The PDK used here is IHP SG13G2 with a modified .lib file: the timing, capacitance and power values were changed, while the .lef, .gds and wire RC files are unchanged. All results below are for the modified .lib, and differ from what the original PDK gives.

<file path="src/rtl/pc_sequencer.sv">
// pc_sequencer: fetch-stage program counter with load, relative branch, increment,
// stall and call/return through a circular hardware return-address stack (RAS).
// Optional trap entry point is compiled in when PC_SEQ_TRAP_EN is defined; it adds
// the trap input and the epc output.
//
// Per-cycle request priority:
//   trap > stall > load_pc > ret > call > branch_en > incr_pc.
// Only the highest-priority asserted request acts; the others are dropped for that
// cycle. Every effect shows on pc one clock after the sampling edge.
module pc_sequencer #(
  parameter int unsigned WIDTH     = 16,
  parameter int unsigned STEP      = 1,
  parameter int unsigned RESET_VEC = 0,
  parameter int unsigned RAS_DEPTH = 4,
  parameter int unsigned TRAP_VEC  = 'h8
) (
  input  logic             clk,
  input  logic             reset_n,
`ifdef PC_SEQ_TRAP_EN
  input  logic             trap,
  output logic [WIDTH-1:0] epc,
`endif
  input  logic             stall,
  input  logic             load_pc,
  input  logic [WIDTH-1:0] pc_in,
  input  logic             branch_en,
  input  logic [WIDTH-1:0] branch_off,
  input  logic             call,
  input  logic             ret,
  input  logic             incr_pc,
  output logic [WIDTH-1:0] pc,
  output logic             ras_empty,
  output logic             ras_full,
  output logic             ras_ovf,
  output logic             ras_unf
);

  localparam int unsigned PTR_W = (RAS_DEPTH > 1) ? $clog2(RAS_DEPTH) : 1;
  localparam int unsigned CNT_W = $clog2(RAS_DEPTH + 1);

  localparam logic [WIDTH-1:0] STEP_W      = WIDTH'(STEP);
  localparam logic [WIDTH-1:0] RESET_VEC_W = WIDTH'(RESET_VEC);
  localparam logic [WIDTH-1:0] TRAP_VEC_W  = WIDTH'(TRAP_VEC);
  localparam logic [CNT_W-1:0] FULL_CNT    = CNT_W'(RAS_DEPTH);
  localparam logic [PTR_W-1:0] LAST_PTR    = PTR_W'(RAS_DEPTH - 1);

  // The single action chosen for this cycle after priority resolution.
  typedef enum logic [2:0] {
    ACT_HOLD,
    ACT_TRAP,
    ACT_LOAD,
    ACT_RET,
    ACT_CALL,
    ACT_BRANCH,
    ACT_INCR
  } action_e;

  action_e          act;
  logic             trap_req;

  // RAS storage: wr_ptr is the next free slot, so the top of stack is wr_ptr-1.
  // Pushing when full simply overwrites the oldest entry, which is the circular
  // discard behaviour wanted on overflow.
  logic [WIDTH-1:0] ras_mem [RAS_DEPTH];
  logic [PTR_W-1:0] wr_ptr, wr_ptr_next, rd_ptr, inc_ptr;
  logic [CNT_W-1:0] count, count_next;
  logic [WIDTH-1:0] pc_next, ret_addr;
  logic             push_en, ovf_set, unf_set;

`ifdef PC_SEQ_TRAP_EN
  assign trap_req = trap;
`else
  assign trap_req = 1'b0;
`endif

  assign ret_addr = pc + STEP_W;
  assign rd_ptr   = (wr_ptr == '0) ? LAST_PTR : wr_ptr - PTR_W'(1);
  assign inc_ptr  = (wr_ptr == LAST_PTR) ? '0 : wr_ptr + PTR_W'(1);

  // Priority resolution: pick exactly one action per cycle.
  always_comb begin
    act = ACT_HOLD;
    if (trap_req)       act = ACT_TRAP;
    else if (stall)     act = ACT_HOLD;
    else if (load_pc)   act = ACT_LOAD;
    else if (ret)       act = ACT_RET;
    else if (call)      act = ACT_CALL;
    else if (branch_en) act = ACT_BRANCH;
    else if (incr_pc)   act = ACT_INCR;
  end

  // Next pc, stack pointer/count and sticky-flag set requests for the chosen action.
  always_comb begin
    pc_next     = pc;
    wr_ptr_next = wr_ptr;
    count_next  = count;
    push_en     = 1'b0;
    ovf_set     = 1'b0;
    unf_set     = 1'b0;
    case (act)
      ACT_TRAP:   pc_next = TRAP_VEC_W;
      ACT_LOAD:   pc_next = pc_in;
      ACT_RET: begin
        if (count != '0) begin
          pc_next     = ras_mem[rd_ptr];
          wr_ptr_next = rd_ptr;
          count_next  = count - CNT_W'(1);
        end else begin
          unf_set = 1'b1;
        end
      end
      ACT_CALL: begin
        push_en     = 1'b1;
        pc_next     = pc_in;
        wr_ptr_next = inc_ptr;
        if (count == FULL_CNT) ovf_set = 1'b1;
        else                   count_next = count + CNT_W'(1);
      end
      ACT_BRANCH: pc_next = pc + branch_off;
      ACT_INCR:   pc_next = pc + STEP_W;
      default:    pc_next = pc;
    endcase
  end

  // pc, stack bookkeeping and status flags; all cleared asynchronously by reset.
  always_ff @(posedge clk or negedge reset_n) begin
    if (!reset_n) begin
      pc        <= RESET_VEC_W;
      wr_ptr    <= '0;
      count     <= '0;
      ras_empty <= 1'b1;
      ras_full  <= 1'b0;
      ras_ovf   <= 1'b0;
      ras_unf   <= 1'b0;
    end else begin
      pc        <= pc_next;
      wr_ptr    <= wr_ptr_next;
      count     <= count_next;
      ras_empty <= (count_next == '0);
      ras_full  <= (count_next == FULL_CNT);
      ras_ovf   <= ras_ovf | ovf_set;
      ras_unf   <= ras_unf | unf_set;
    end
  end

  // Return-address storage; contents are only meaningful below count, so no reset.
  always_ff @(posedge clk) begin
    if (push_en) ras_mem[wr_ptr] <= ret_addr;
  end

`ifdef PC_SEQ_TRAP_EN
  // Exception pc captures the interrupted pc on trap entry.
  always_ff @(posedge clk or negedge reset_n) begin
    if (!reset_n)              epc <= '0;
    else if (act == ACT_TRAP)  epc <= pc;
  end
`endif

endmodule
</file>
<file path="config.mk">
export PLATFORM = ihp-sg13g2
export DESIGN_NAME = pc_sequencer
export DESIGN_NICKNAME = d
export VERILOG_FILES = /design/src/rtl/pc_sequencer.sv
export SDC_FILE = /design/constraint.sdc
export NUM_CORES = 1
export LEC_CHECK = 0
export BUFFER_PORTS_ARGS = -buffer_cell sg13g2_buf_4
export CAP_MARGIN = 10
export CORE_MARGIN = 35
export CORE_UTILIZATION = 50
export DETAILED_ROUTE_END_ITERATION = 8
export GPL_ROUTABILITY_DRIVEN = 1
export LIB_FILES = /design/modified/sg13g2_stdcell_typ_1p20V_25C.lib
export PLACE_DENSITY = 0.76
export REMOVE_ABC_BUFFERS = 1
export SLEW_MARGIN = 20
export SYNTH_ARGS = -nofsm -noshare
export SYNTH_HDL_FRONTEND = slang
export SYNTH_SLANG_ARGS = --single-unit
</file>
<file path="constraint.sdc">
create_clock -name clk -period 6.18 [get_ports clk]
set_clock_uncertainty 0.15 [all_clocks]
set_input_delay 0.309 -clock clk [delete_from_list [all_inputs] [get_ports clk]]
set_output_delay 0.309 -clock clk [all_outputs]
set_load 0.01 [all_outputs]
</file>
<file path="ihp-sg13g2_excerpts/config.mk">
# Excerpt of ihp-sg13g2/config.mk
# The design's config.mk overrides what is set with ?=.
export DONT_USE_CELLS += \
sg13g2_lgcp_1 \
sg13g2_sighold \
sg13g2_slgcp_1 \
sg13g2_dfrbp_2
export IO_PLACER_V ?= Metal2
export IO_PLACER_H ?= Metal3
export MIN_ROUTING_LAYER    ?= Metal2
export MAX_ROUTING_LAYER    ?= Metal5
</file>
<file path="ihp-sg13g2_excerpts/tech.lef">
# Excerpt of ihp-sg13g2/lef/sg13g2_tech.lef
LAYER Metal2
  TYPE ROUTING ;
  DIRECTION VERTICAL ;
  PITCH 0.48 ;
  WIDTH 0.20 ;
END Metal2
LAYER Metal3
  TYPE ROUTING ;
  DIRECTION HORIZONTAL ;
  PITCH 0.42 ;
  WIDTH 0.20 ;
END Metal3
LAYER Metal4
  TYPE ROUTING ;
  DIRECTION VERTICAL ;
  PITCH 0.48 ;
  WIDTH 0.20 ;
END Metal4
LAYER Metal5
  TYPE ROUTING ;
  DIRECTION HORIZONTAL ;
  PITCH 0.42 ;
  WIDTH 0.20 ;
END Metal5
# Excerpt of ihp-sg13g2/lef/sg13g2_stdcell.lef
SITE CoreSite
  CLASS CORE ;
  SIZE 0.48 BY 3.78 ;
END CoreSite
</file>
<file path="ihp-sg13g2_excerpts/setRC.tcl">
# Excerpt of ihp-sg13g2/setRC.tcl
# kohm/um and pF/um, for estimates until the routed wires are extracted.
set_layer_rc -layer Metal2 -resistance 2.53519E-03 -capacitance 1.69121E-04
set_layer_rc -layer Metal3 -resistance 1.54329E-03 -capacitance 1.82832E-04
set_layer_rc -layer Metal4 -resistance 6.31424E-04 -capacitance 1.66454E-04
set_layer_rc -layer Metal5 -resistance 6.84051E-04 -capacitance 8.57431E-05
set_wire_rc -signal -resistance 2.07259E-03 -capacitance 1.73072E-04
set_wire_rc -clock -resistance 2.48603E-03 -capacitance 1.44812E-04
</file>
<file path="ihp-sg13g2_excerpts/modified/cells.lib">
/* Modified .lib (not the original IHP SG13G2 values) */
/* An excerpt, not the whole library; the values are the modified ones that the flow read. It holds,
   for a selection of cell families, the type with the most instances after synthesis. Some cells of
   the worst setup path after layout are included. Delay tables are given for some arcs of that
   path, cut to the rows and columns near its slews and loads. Of an arc's conditions, only those
   that set its delay on the path are kept. Further tables are examples, with their first few index
   points only. Everything else is left out. */
/* /design/modified/sg13g2_stdcell_typ_1p20V_25C.lib (modified) */
library (sg13g2_stdcell_typ_1p20V_25C) {
  delay_model : table_lookup;
  capacitive_load_unit (1,pf);
  leakage_power_unit : "1pW";
  time_unit : "1ns";
  voltage_unit : "1V";
  input_threshold_pct_fall : 50;
  input_threshold_pct_rise : 50;
  nom_voltage : 1.2;
  output_threshold_pct_fall : 50;
  output_threshold_pct_rise : 50;
  slew_lower_threshold_pct_fall : 20;
  slew_lower_threshold_pct_rise : 20;
  slew_upper_threshold_pct_fall : 80;
  slew_upper_threshold_pct_rise : 80;
  power_lut_template (POWER_7x7ds1) {
    variable_1 : input_transition_time;
    variable_2 : total_output_net_capacitance;
  }
  lu_table_template (TIMING_DELAY_7x7ds1) {
    variable_1 : input_net_transition;
    variable_2 : total_output_net_capacitance;
  }
  power_lut_template (passive_POWER_7x1ds1) {
    variable_1 : input_transition_time;
  }
  cell (sg13g2_a21oi_1) {
    area : 9.072;
    cell_leakage_power : 48.0803;
    pin (Y) {
      direction : "output";
      function : "!((A1*A2)+B1)";
      max_capacitance : 0.3;
      timing () {
        related_pin : "A1";
        timing_sense : negative_unate;
        timing_type : combinational;
        cell_rise (TIMING_DELAY_7x7ds1) {
          index_1 ("0.0186, 0.0966, 0.174");
          index_2 ("0.001, 0.0234");
          values ( \
            "0.0487866, 0.185851", \
            "0.0755537, 0.219608", \
            "0.0902061, 0.24799" \
          );
        }
      }
    }
    pin (A1) {
      direction : "input";
      capacitance : 0.00388796;
    }
    pin (A2) {
      direction : "input";
      capacitance : 0.00393384;
    }
    pin (B1) {
      direction : "input";
      capacitance : 0.00371299;
    }
  }
  cell (sg13g2_and2_1) {
    area : 9.072;
    cell_leakage_power : 56.4201;
    pin (X) {
      direction : "output";
      function : "(A*B)";
      max_capacitance : 0.3;
      timing () {
        related_pin : "A";
        timing_sense : positive_unate;
        timing_type : combinational;
        cell_rise (TIMING_DELAY_7x7ds1) {
          index_1 ("0.0186, 0.0966");
          index_2 ("0.001, 0.0234, 0.039");
          values ( \
            "0.0603307, 0.122925, 0.162694", \
            "0.0896234, 0.153103, 0.192804" \
          );
        }
      }
    }
    pin (A) {
      direction : "input";
      capacitance : 0.00226288;
    }
    pin (B) {
      direction : "input";
      capacitance : 0.00225715;
    }
  }
  cell (sg13g2_buf_1) {
    area : 7.2576;
    cell_leakage_power : 68.3965;
    pin (X) {
      direction : "output";
      function : "A";
      max_capacitance : 0.3;
      timing () {
        related_pin : "A";
        timing_sense : positive_unate;
        timing_type : combinational;
        cell_rise (TIMING_DELAY_7x7ds1) {
          index_1 ("0.0186, 0.0966");
          index_2 ("0.001, 0.0234, 0.039");
          values ( \
            "0.0452278, 0.104937, 0.144591", \
            "0.0755066, 0.135797, 0.175516" \
          );
        }
      }
    }
    pin (A) {
      direction : "input";
      capacitance : 0.00287451;
    }
  }
  cell (sg13g2_dfrbpq_1) {
    area : 48.9888;
    cell_leakage_power : 219.522;
    pin (Q) {
      direction : "output";
      function : "IQ";
      max_capacitance : 0.3;
      timing () {
        related_pin : "CLK";
        timing_sense : non_unate;
        timing_type : rising_edge;
        cell_rise (TIMING_DELAY_7x7ds1) {
          index_1 ("0.0186, 0.0966");
          index_2 ("0.0234, 0.039");
          values ( \
            "0.321256, 0.384064", \
            "0.376568, 0.439544" \
          );
        }
      }
    }
    pin (CLK) {
      direction : "input";
      capacitance : 0.00324053;
      internal_power () {
        rise_power (passive_POWER_7x1ds1) {
          index_1 ("0.0186, 0.0966, 0.174");
          values ( \
            "0.00938978, 0.00906142, 0.00908386" \
          );
        }
      }
    }
    pin (D) {
      direction : "input";
      capacitance : 0.00166096;
    }
    pin (RESET_B) {
      direction : "input";
      capacitance : 0.00595139;
    }
    ff (IQ,IQN) {
      clear : "RESET_B'";
      clocked_on : "CLK";
      next_state : "D";
    }
  }
  cell (sg13g2_inv_1) {
    area : 5.4432;
    cell_leakage_power : 44.1022;
    pin (Y) {
      direction : "output";
      function : "!(A)";
      max_capacitance : 0.3;
      timing () {
        related_pin : "A";
        timing_sense : negative_unate;
        timing_type : combinational;
        cell_rise (TIMING_DELAY_7x7ds1) {
          index_1 ("0.0186, 0.0966, 0.174");
          index_2 ("0.001, 0.0234");
          values ( \
            "0.0296132, 0.122252", \
            "0.0573601, 0.183426", \
            "0.0712214, 0.231883" \
          );
        }
      }
    }
    pin (A) {
      direction : "input";
      capacitance : 0.00243733;
    }
  }
  cell (sg13g2_mux4_1) {
    area : 38.1024;
    cell_leakage_power : 237.137;
    pin (X) {
      direction : "output";
      function : "(A0*(!S0*!S1))+(A1*(S0*!S1))+(A2*(!S0*S1))+(A3*(S0*S1))";
      max_capacitance : 0.3;
      timing () {
        related_pin : "A0";
        timing_sense : positive_unate;
        timing_type : combinational;
        cell_rise (TIMING_DELAY_7x7ds1) {
          index_1 ("0.0186, 0.0966, 0.174");
          index_2 ("0.001, 0.0234");
          values ( \
            "0.225489, 0.356167", \
            "0.279531, 0.410431", \
            "0.324725, 0.45718" \
          );
        }
      }
      internal_power () {
        related_pin : "S1";
        rise_power (POWER_7x7ds1) {
          index_1 ("0.0186, 0.0966, 0.174");
          index_2 ("0.001, 0.0234, 0.039");
          values ( \
            "0.00728774, 0.00758096, 0.00762574", \
            "0.00757527, 0.00793042, 0.00795375", \
            "0.00784178, 0.0081104, 0.00818096" \
          );
        }
      }
    }
    pin (A0) {
      direction : "input";
      capacitance : 0.00311629;
    }
    pin (A1) {
      direction : "input";
      capacitance : 0.00309091;
    }
    pin (A2) {
      direction : "input";
      capacitance : 0.00311478;
    }
    pin (A3) {
      direction : "input";
      capacitance : 0.00318395;
    }
    pin (S0) {
      direction : "input";
      capacitance : 0.00923863;
    }
    pin (S1) {
      direction : "input";
      capacitance : 0.00562022;
    }
  }
  cell (sg13g2_nand2_1) {
    area : 7.2576;
    cell_leakage_power : 33.3107;
    pin (Y) {
      direction : "output";
      function : "!(A*B)";
      max_capacitance : 0.3;
    }
    pin (A) {
      direction : "input";
      capacitance : 0.0034054;
    }
    pin (B) {
      direction : "input";
      capacitance : 0.00351418;
    }
  }
  cell (sg13g2_nand2_2) {
    area : 10.8864;
    pin (Y) {
      direction : "output";
      function : "!(A*B)";
      max_capacitance : 0.6;
      timing () {
        related_pin : "B";
        timing_sense : negative_unate;
        timing_type : combinational;
        cell_fall (TIMING_DELAY_7x7ds1) {
          index_1 ("0.0966, 0.174, 0.3294");
          index_2 ("0.001, 0.0468");
          values ( \
            "0.0579291, 0.171855", \
            "0.0714336, 0.20372", \
            "0.0883121, 0.256036" \
          );
        }
      }
    }
    pin (A) {
      direction : "input";
      capacitance : 0.00659811;
    }
    pin (B) {
      direction : "input";
      capacitance : 0.00674149;
    }
  }
  cell (sg13g2_nand4_1) {
    area : 10.8864;
    pin (Y) {
      direction : "output";
      function : "!(A*B*C*D)";
      max_capacitance : 0.3;
      timing () {
        related_pin : "C";
        timing_sense : negative_unate;
        timing_type : combinational;
        cell_fall (TIMING_DELAY_7x7ds1) {
          index_1 ("0.0966, 0.174, 0.3294");
          index_2 ("0.0234, 0.039");
          values ( \
            "0.289973, 0.414126", \
            "0.316302, 0.441156", \
            "0.363591, 0.492432" \
          );
        }
      }
    }
    pin (A) {
      direction : "input";
      capacitance : 0.00338782;
    }
    pin (B) {
      direction : "input";
      capacitance : 0.0035522;
    }
    pin (C) {
      direction : "input";
      capacitance : 0.0035743;
    }
    pin (D) {
      direction : "input";
      capacitance : 0.00353922;
    }
  }
  cell (sg13g2_nor2_1) {
    area : 7.2576;
    cell_leakage_power : 55.5587;
    pin (Y) {
      direction : "output";
      function : "!(A+B)";
      max_capacitance : 0.3;
    }
    pin (A) {
      direction : "input";
      capacitance : 0.00301027;
    }
    pin (B) {
      direction : "input";
      capacitance : 0.00288987;
    }
  }
  cell (sg13g2_nor2_2) {
    area : 10.8864;
    pin (Y) {
      direction : "output";
      function : "!(A+B)";
      max_capacitance : 0.3;
      timing () {
        related_pin : "B";
        timing_sense : negative_unate;
        timing_type : combinational;
        cell_rise (TIMING_DELAY_7x7ds1) {
          index_1 ("0.0186, 0.0966, 0.174");
          index_2 ("0.001, 0.0234");
          values ( \
            "0.0288866, 0.092365", \
            "0.047974, 0.123915", \
            "0.0577958, 0.1503" \
          );
        }
      }
    }
    pin (A) {
      direction : "input";
      capacitance : 0.00574529;
    }
    pin (B) {
      direction : "input";
      capacitance : 0.00554828;
    }
  }
  cell (sg13g2_o21ai_1) {
    area : 9.072;
    cell_leakage_power : 77.2504;
    pin (Y) {
      direction : "output";
      function : "!((A1+A2)*B1)";
      max_capacitance : 0.3;
      timing () {
        related_pin : "A2";
        timing_sense : negative_unate;
        timing_type : combinational;
        cell_rise (TIMING_DELAY_7x7ds1) {
          index_1 ("0.0966, 0.174");
          index_2 ("0.001, 0.0234");
          values ( \
            "0.125693, 0.360349", \
            "0.155215, 0.410117" \
          );
        }
      }
      timing () {
        related_pin : "B1";
        timing_sense : negative_unate;
        timing_type : combinational;
        when : "(!A1 * A2)";
        cell_fall (TIMING_DELAY_7x7ds1) {
          index_1 ("0.0966, 0.174");
          index_2 ("0.001, 0.0234");
          values ( \
            "0.0733857, 0.235814", \
            "0.0891698, 0.284081" \
          );
        }
      }
      internal_power () {
        related_pin : "B1";
        rise_power (POWER_7x7ds1) {
          index_1 ("0.0186, 0.0966");
          index_2 ("0.001, 0.0234, 0.039");
          values ( \
            "0.00138091, 0.00179967, 0.00179346", \
            "0.00125586, 0.00160722, 0.00163899" \
          );
        }
      }
    }
    pin (A1) {
      direction : "input";
      capacitance : 0.00350641;
    }
    pin (A2) {
      direction : "input";
      capacitance : 0.00347422;
    }
    pin (B1) {
      direction : "input";
      capacitance : 0.00333802;
    }
  }
  cell (sg13g2_or2_1) {
    area : 9.072;
    cell_leakage_power : 83.8734;
    pin (X) {
      direction : "output";
      function : "(A+B)";
      max_capacitance : 0.3;
      timing () {
        related_pin : "A";
        timing_sense : positive_unate;
        timing_type : combinational;
        cell_rise (TIMING_DELAY_7x7ds1) {
          index_1 ("0.0186, 0.0966, 0.174");
          index_2 ("0.001, 0.0234, 0.039");
          values ( \
            "0.065949, 0.143139, 0.193956", \
            "0.109431, 0.187233, 0.238111", \
            "0.137471, 0.216291, 0.267122" \
          );
        }
      }
    }
    pin (A) {
      direction : "input";
      capacitance : 0.00232062;
    }
    pin (B) {
      direction : "input";
      capacitance : 0.00215929;
    }
  }
  cell (sg13g2_tiehi) {
    area : 7.2576;
    cell_leakage_power : 26.1297;
    pin (L_HI) {
      direction : "output";
      function : "1";
    }
  }
  cell (sg13g2_xnor2_1) {
    area : 14.5152;
    cell_leakage_power : 109.07;
    pin (Y) {
      direction : "output";
      function : "!(A^B)";
      max_capacitance : 0.3;
    }
    pin (A) {
      direction : "input";
      capacitance : 0.00489096;
    }
    pin (B) {
      direction : "input";
      capacitance : 0.00442683;
    }
  }
  cell (sg13g2_xor2_1) {
    area : 14.5152;
    pin (X) {
      direction : "output";
      function : "(A^B)";
      max_capacitance : 0.3;
      timing () {
        related_pin : "B";
        timing_sense : non_unate;
        timing_type : combinational;
        cell_rise (TIMING_DELAY_7x7ds1) {
          index_1 ("0.0186, 0.0966");
          index_2 ("0.0234, 0.039");
          values ( \
            "0.298481, 0.445476", \
            "0.350936, 0.498658" \
          );
        }
      }
    }
    pin (A) {
      direction : "input";
      capacitance : 0.00499838;
    }
    pin (B) {
      direction : "input";
      capacitance : 0.00446798;
    }
  }
}
</file>
# results with the modified .lib
* Word level (Yosys, flattened, before mapping)
Memory sizes are Yosys's and may differ from the RTL's. Index checks and enable logic that the tools add are counted.
Operators by class: mux-type cells 22, div/mod/pow operators 0, reductions and logical operators 8, bitwise operators 2, $mul 0, equality and inequality tests 10, shifts and indexed selects 0, order comparisons 0, add/subtract/negate cells 6
Operators by type and width (count):
- one-hot mux 16 bit (5 select lines) | 1
- 2-to-1 mux 3 bit | 8
- adder 16 x 1 -> 16 bit, second input constant | 1
- adder 16 bit | 1
- 2-to-1 mux 16 bit | 1
- equality test 3 bit, second input constant | 5
- 2-to-1 mux 1 bit | 7
- equality test 3 x 2 -> 1 bit, second input constant | 2
- 2-to-1 mux 2 bit | 3
- one-hot mux 3 bit (2 select lines) | 1
- nonzero test 5 bit | 1
- one-hot mux 2 bit (2 select lines) | 1
- AND reduction 2 bit | 2
- adder 3 x 1 -> 3 bit, second input constant | 1
- equality test 3 x 1 -> 1 bit, second input constant | 1
- logical NOT 3 bit | 1
- nonzero test 3 bit | 1
- subtractor 3 x 1 -> 3 bit, second input constant | 1
- adder 2 x 1 -> 2 bit, second input constant | 1
- equality test 2 bit, second input constant | 1
- logical NOT 2 bit | 1
- != test 2 bit, second input constant | 1
- OR 1 bit | 2
- nonzero test 2 bit | 1
- 2 further kinds | 2
Storage, ports and cells: memory bits (read-only) 0, input bits 40, RAM bits 64, latch bits 0, logic and storage cells 56, flip-flop bits (word level) 25, memories 1
Memories:
- ras_mem | words 4, bits a word 16, read ports 1, clocked after Yosys merged registers in 0, write ports 1, line 64 | logic [WIDTH-1:0] ras_mem [RAS_DEPTH];

* Depth between registers and ports, before layout
word-level depth 10, gate-level depth with buffers 12, gate-level depth less buffers 9

* Least setup slack after synthesis
OpenSTA, ideal clock, no wires.
path kind register to register, start point register pc[0], end point register pc[12], setup slack 3.955 ns, arrival 1.884 ns, period minus slack after synthesis 2.225 ns, cell stages (with the launch flop) 11, cell sequence dfrbpq_1 buf_16 nand4_1 nor4_2 nand3_1 nor2_2 nand2_2 xor2_1 o21ai_1 o21ai_1 o21ai_1
On the way: cells in the longest elaborated chain, start to end 2, elaborated cells on any way between the ends 3, classes of those cells 2 x add/sub; 1 x mux
RTL lines:
- from (decl) | line 31 | output logic [WIDTH-1:0] pc,
- from (signal assigned) | line 136 | pc <= pc_next;
- adder 16 bit or adder 16 x 1 -> 16 bit (tied branches) | line 119, 120
- one-hot mux 16 bit (5 select lines) (*) | line 100 | case (act)
Every way passes the cells marked *; elsewhere a longest branch is shown, timed or not. A chain may end at the register's enable or synchronous reset.

* Final worst setup path
start point register pc[2], end point register pc[12]
The elaborated chain is that of the path after synthesis.

* Use of the excerpt's cells after synthesis
Instances and area:
- o21ai_1 | count 92, total area 834.6 sq um
- dfrbpq_1 | count 89, total area 4360.0 sq um
- nand2_1 | count 73, total area 529.8 sq um
- buf_1 | count 46, total area 333.8 sq um
- nor2_1 | count 42, total area 304.8 sq um
- a21oi_1 | count 36, total area 326.6 sq um
- xnor2_1 | count 25, total area 362.9 sq um
- mux4_1 | count 16, total area 609.6 sq um
- inv_1 | count 14, total area 76.2 sq um
- or2_1 | count 13, total area 117.9 sq um
- and2_1 | count 12, total area 108.9 sq um
- xor2_1 | count 11, total area 159.7 sq um
- nand4_1 | count 9, total area 98.0 sq um
- nand2_2 | count 1, total area 10.9 sq um
- nor2_2 | count 1, total area 10.9 sq um
- tiehi | count 1, total area 7.3 sq um
- other types (21) | count 111, total area 1318.4 sq um
- all cells | count 592, total area 9570.3 sq um

* Worst setup path after layout, arc by arc
Loads are pin plus wire capacitance. Wire resistance can move a delay away from a plain table lookup.
Start of the path: path kind register to register, clock arrival at the launching flip-flop 0.3388 ns
Arcs:
- dfrbpq_1 | pins CLK -> Q, transitions rise -> rise, wire delay to the input 0.0000 ns, slew at the input 0.0352 ns, output load 0.0385 pF, arc delay 0.3937 ns, arrival at the output 0.7325 ns
- nand4_1 | pins C -> Y, transitions rise -> fall, wire delay to the input 0.0004 ns, slew at the input 0.2336 ns, output load 0.0338 pF, arc delay 0.4180 ns, arrival at the output 1.1509 ns
- nor4_2 | pins D -> Y, transitions fall -> rise, wire delay to the input 0.0006 ns, slew at the input 0.3992 ns, output load 0.0307 pF, arc delay 0.3301 ns, arrival at the output 1.4816 ns
- nand3_1 | pins C -> Y, transitions rise -> fall, wire delay to the input 0.0008 ns, slew at the input 0.3209 ns, output load 0.0110 pF, arc delay 0.2005 ns, arrival at the output 1.6829 ns
- nor2_2 | pins B -> Y, transitions fall -> rise, wire delay to the input 0.0001 ns, slew at the input 0.1483 ns, output load 0.0188 pF, arc delay 0.1236 ns, arrival at the output 1.8066 ns
- nand2_2 | pins B -> Y, transitions rise -> fall, wire delay to the input 0.0002 ns, slew at the input 0.1053 ns, output load 0.0088 pF, arc delay 0.0793 ns, arrival at the output 1.8860 ns
- xor2_1 | pins B -> X, transitions fall -> rise, wire delay to the input 0.0001 ns, slew at the input 0.0594 ns, output load 0.0240 pF, arc delay 0.3316 ns, arrival at the output 2.2178 ns
- o21ai_1 | pins A1 -> Y, transitions rise -> fall, wire delay to the input 0.0002 ns, slew at the input 0.3683 ns, output load 0.0050 pF, arc delay 0.2026 ns, arrival at the output 2.4205 ns
- o21ai_1 | pins A2 -> Y, transitions fall -> rise, wire delay to the input 0.0000 ns, slew at the input 0.1276 ns, output load 0.0055 pF, arc delay 0.1862 ns, arrival at the output 2.6067 ns
- o21ai_1 | pins B1 -> Y, transitions rise -> fall, wire delay to the input 0.0000 ns, slew at the input 0.1463 ns, output load 0.0020 pF, arc delay 0.0921 ns, arrival at the output 2.6988 ns
End of the path: arrival 2.6989 ns, required time 6.1758 ns, setup slack 3.4770 ns

# results with the modified .lib
==> results.txt <==
----------------------------------------------------
[Routing]
  Post-detailed-route DRC marker count ... 0
  Routed wire per std cell ... around 28 um
  Drt first-iter violations ... between 200 and 250
  Final WL ... ~21 mm
  Vias/cell ... about 6.6
  TritonRoute pass-1 iters ... 5
  Vias post-DR ... slightly below 5,000
  Number of nets with antenna violations after routing ... 0

[Finish]
  Number of inserted diodes ... 0
  Layout Area Growth over Synthesis ... 17.57%
  Fin util ... 61.53%
  Final std cells w/o fill ... roughly 740
  Number of nets at the end of the flow ... a little under 800
  Ratio of cells with drive above 1 in the final layout ... a little under an eighth

[Floorplanning]
  Width of the die ... about 210 um
  Initial Util ... roughly 52%
  Inserted tap cell count ... 0
  CORE AREA ... around 0.018 mm^2
  Io pins ... 60
  # rows ... 35
  Die ar. ... ~0.043 mm^2
  Die span in y ... approximately 210 um

[CTS]
  Total clock buffers created by CTS ... 17
  Buffer type at the clock tree root ... sg13g2_buf_4
  H-Tree Level Count ... 4
  Number of sinks on the clock net ... 89
  Register clock-pin slew on the reported worst setup and hold paths ... ~0.040 ns
  Maximum buffer depth of the clock tree ... 2
  Number of buffers inserted for hold repair after clock tree synthesis ... 0
  Latest clock arrival within the worst-skew pair ... ~0.34 ns
  Post-CTS Setup Bufs ... 0
  TritonCTS clock tree ... built
  # resized after CTS ... 0

[Logic synthesis]
  Seq cells post-synth ... 89
  Number of instances in the synthesized netlist ... 592
  Share of Yosys cell area claimed by the top area cell type ... between 40 and 50%
  Synthesized area divided by synthesized cell count ... around 16 um^2
  Synthesized cell area ... approximately 0.0096 mm^2
  Total number of yosys warnings ... 1
  Most area-consuming cells after synthesis ... sg13g2_dfrbpq_1 (46%), sg13g2_o21ai_1 (8.7%), sg13g2_mux4_1 (6.4%)
  Area leader, netlist ... sg13g2_dfrbpq_1
  Top FF cell, synth ... sg13g2_dfrbpq_1
  Number of distinct library cells after synthesis ... 37
  Share of the yosys chip area belonging to registers ... a little under half

[Global routing]
  Maximum number of pins on one net before global-route repair ... 17
  First-pass GRT wire length ... 32.06 mm
  Overall Global Routing Usage ... approximately 6.5%
  Antenna violations before repair ... 0
  Via count of the first global-routing pass ... around 4,700
  Total grt overflow ... 0

[Timing]
  Pins over their fanout limit ... 1
  Setup_tns ... 0 ns
  Crit share post-route ... between 40% and 50%
  Hold Vio Cnt, Final ... 0
  Hold Slack ... 0.05850 ns
  Minimum clock period after layout ... 2.703 ns
  RSZ-0062 raised after global routing ... false
  Least setup slack across all paths after layout ... 3.477 ns
  Slew at the pin with the worst max-slew slack ... 0.5669 ns
  Max-slew headroom at the worst pin ... 77.39%
  Max-slew violations ... 0
  Max Clk Rate ... 370.0 MHz
  Final setup fails ... 0

[Setup path]
  Max stage delay cell, worst path ... sg13g2_nand4_1
  Buffering stage count on the worst path with inverters included ... 0
  Nature of the critical path endpoint ... register
  Max stage delay on crit path ... between 0.4 and 0.5 ns
  Crit path DAT ... between 2 and 3 ns
  Critical Path RT ... about 6 ns
  Kind of start point of the critical path ... register
  Cell family with the largest share of critical-path delay ... simple AND/OR/NAND/NOR gates
  Startpoint-to-endpoint class of the critical path ... reg2reg
  Largest fanout on the critical path ... 8
  Cells along the critical path ... nand4_1 > nor4_2 > nand3_1 > nor2_2 > nand2_2 > xor2_1 > o21ai_1 > o21ai_1 > o21ai_1
  Library cell appearing most often on the critical path ... sg13g2_o21ai_1

[Power]
  Pleak ... between 200 and 250 nW
  Cell Pwr Density ... around 170 mW/mm^2
  Worst ir drop on vdd ... approximately 2000 uV

[Place]
  GPL Wtd Cong ... between 0.5 and 0.6
  Post-DP HPWL ... ~17 mm
  IO buf count ... roughly 60
  Placed Instances ... 713
  Place WS ... about 3.6 ns

[Hold path]
  HP Class ... in2async

[Status]
  Result of the run ... finished, violations left
  Failing checks ... fanout limit

[Run]
  Max-cap violation count ... 0

----------------------------------------------------
## per-layer routing
| metal | wire length [um] | vias up | GRT usage, % | part of all wire (%) |
|---|---|---|---|---|
| Metal1 | - | 2385 | - | - |
| Metal2 | 11050 | 2269 | 17.00 | 53 |
| Metal3 | 8870 | 188 | 9.651 | 42 |
| Metal4 | 1024 | 7 | 0.05088 | 4.9 |
| Metal5 | 21 | - | 0 | 0.10 |
## placed cells by master, fill, tap and decap left out
| cell type | count |
|---|---|
| sg13g2_or4_1 | 1 |
| sg13g2_buf_4 | 60 |
| sg13g2_and3_1 | 2 |
| sg13g2_mux2_1 | 2 |
| sg13g2_nand2_2 | 1 |
| sg13g2_a22oi_1 | 18 |
| sg13g2_nand4_1 | 9 |
| sg13g2_nand2b_1 | 4 |
| sg13g2_buf_1 | 52 |
| sg13g2_and2_1 | 12 |
| sg13g2_nor4_2 | 1 |
| sg13g2_nor2b_1 | 7 |
| sg13g2_nand3_1 | 11 |
| sg13g2_a21oi_1 | 36 |
| sg13g2_a21o_1 | 11 |
| sg13g2_inv_1 | 14 |
| sg13g2_or2_2 | 1 |
| sg13g2_and4_1 | 3 |
| sg13g2_buf_2 | 7 |
| sg13g2_or2_1 | 13 |
| sg13g2_or3_1 | 5 |
| sg13g2_tiehi | 64 |
| sg13g2_and3_2 | 1 |
| sg13g2_mux4_1 | 16 |
| sg13g2_a221oi_1 | 12 |
| sg13g2_nor2_1 | 42 |
| sg13g2_nand2_1 | 73 |
| sg13g2_xnor2_1 | 25 |
| sg13g2_xor2_1 | 11 |
| sg13g2_nor2_2 | 1 |
| sg13g2_o21ai_1 | 92 |
| sg13g2_nand3b_1 | 4 |
| sg13g2_nor3_1 | 16 |
| sg13g2_dfrbpq_1 | 89 |
| sg13g2_buf_8 | 16 |
| sg13g2_nor4_1 | 5 |
## metrics by stage
stage / instance area (um^2) / total power [mW]
detailed placement: 10800 / 1.568
CTS: 11250 / 1.897
floorplan: 9564 / 1.401
global route: 11250 / 1.991
finish: 11250 / 1.893
global placement: 10800 / 1.544
## power by group
part           internal [mW]  total, mW  switching (mW)
combinational          0.252      0.560           0.308
clock                  0.155      0.324           0.169
sequential             0.913       1.01          0.0963
total                   1.32       1.89           0.574
## cell families after synthesis
family                    count (synthesis)  share of synthesized area, %
muxes                                    18                         6.749
DFF                                      89                         45.56
and+or+nand+nor                         212                         19.05
buffers and inverters                    67                         5.650
xor gates and xnor gates                 36                         5.460
AOI/OAI and AO/OA                       169                         17.45
other                                     1                       0.07583
## sequential cells by signal, summed over array words and instances, names as in the netlist
name and flops:
ras_full 1, wr_ptr 2, ras_empty 1, ras_ovf 1, ras_mem 64, ras_unf 1, count 3, pc 16
## final cells by class
class | count | area [um^2]
Fill cell | 952 | 7036
Multi-Input combinational cell | 435 | 4663
Sequential cell | 89 | 4360
Timing Repair Buffer | 111 | 1234
Tie cell | 64 | 464.5
Clock buffer | 24 | 455.4
Inverter | 14 | 76.20
## synthesized netlist by cell type (2+ instances only)
library cell,count
sg13g2_o21ai_1,92
sg13g2_dfrbpq_1,89
sg13g2_nand2_1,73
sg13g2_buf_1,46
sg13g2_nor2_1,42
sg13g2_a21oi_1,36
sg13g2_xnor2_1,25
sg13g2_a22oi_1,18
sg13g2_mux4_1,16
sg13g2_nor3_1,16
sg13g2_inv_1,14
sg13g2_or2_1,13
sg13g2_a221oi_1,12
sg13g2_and2_1,12
sg13g2_a21o_1,11
sg13g2_nand3_1,11
sg13g2_xor2_1,11
sg13g2_nand4_1,9
sg13g2_nor2b_1,7
sg13g2_nor4_1,5
sg13g2_or3_1,5
sg13g2_nand2b_1,4
sg13g2_nand3b_1,4
sg13g2_and4_1,3
sg13g2_buf_4,3
sg13g2_and3_1,2
sg13g2_buf_2,2
sg13g2_mux2_1,2
## worst register-to-register path: stages (launching register included)
cell             delay (ns)
sg13g2_dfrbpq_1        0.39
sg13g2_nand4_1         0.42
sg13g2_nor4_2          0.33
sg13g2_nand3_1         0.20
sg13g2_nor2_2          0.12
sg13g2_nand2_2         0.08
sg13g2_xor2_1          0.33
sg13g2_o21ai_1         0.20
sg13g2_o21ai_1         0.19
sg13g2_o21ai_1         0.09
## worst paths after layout
check	start	to	slack (ns)	cells past startpoint
hold / removal	reset_n	ras_ovf$_DFF_PN0_	0.06	1
setup reg to reg	pc[2]$_DFFE_PN0P_	pc[12]$_DFFE_PN0P_	3.48	9
max in group asynchronous	reset_n	pc[6]$_DFFE_PN0P_	5.20	3
setup / recovery	pc[2]$_DFFE_PN0P_	pc[12]$_DFFE_PN0P_	3.48	9
hold reg to reg	ras_mem[0][5]$_DFFE_PP_	ras_mem[0][5]$_DFFE_PP_	0.26	2
min in group clk	branch_off[12]	pc[13]$_DFFE_PN0P_	0.17	4
(Power assumes the default switching activity.)
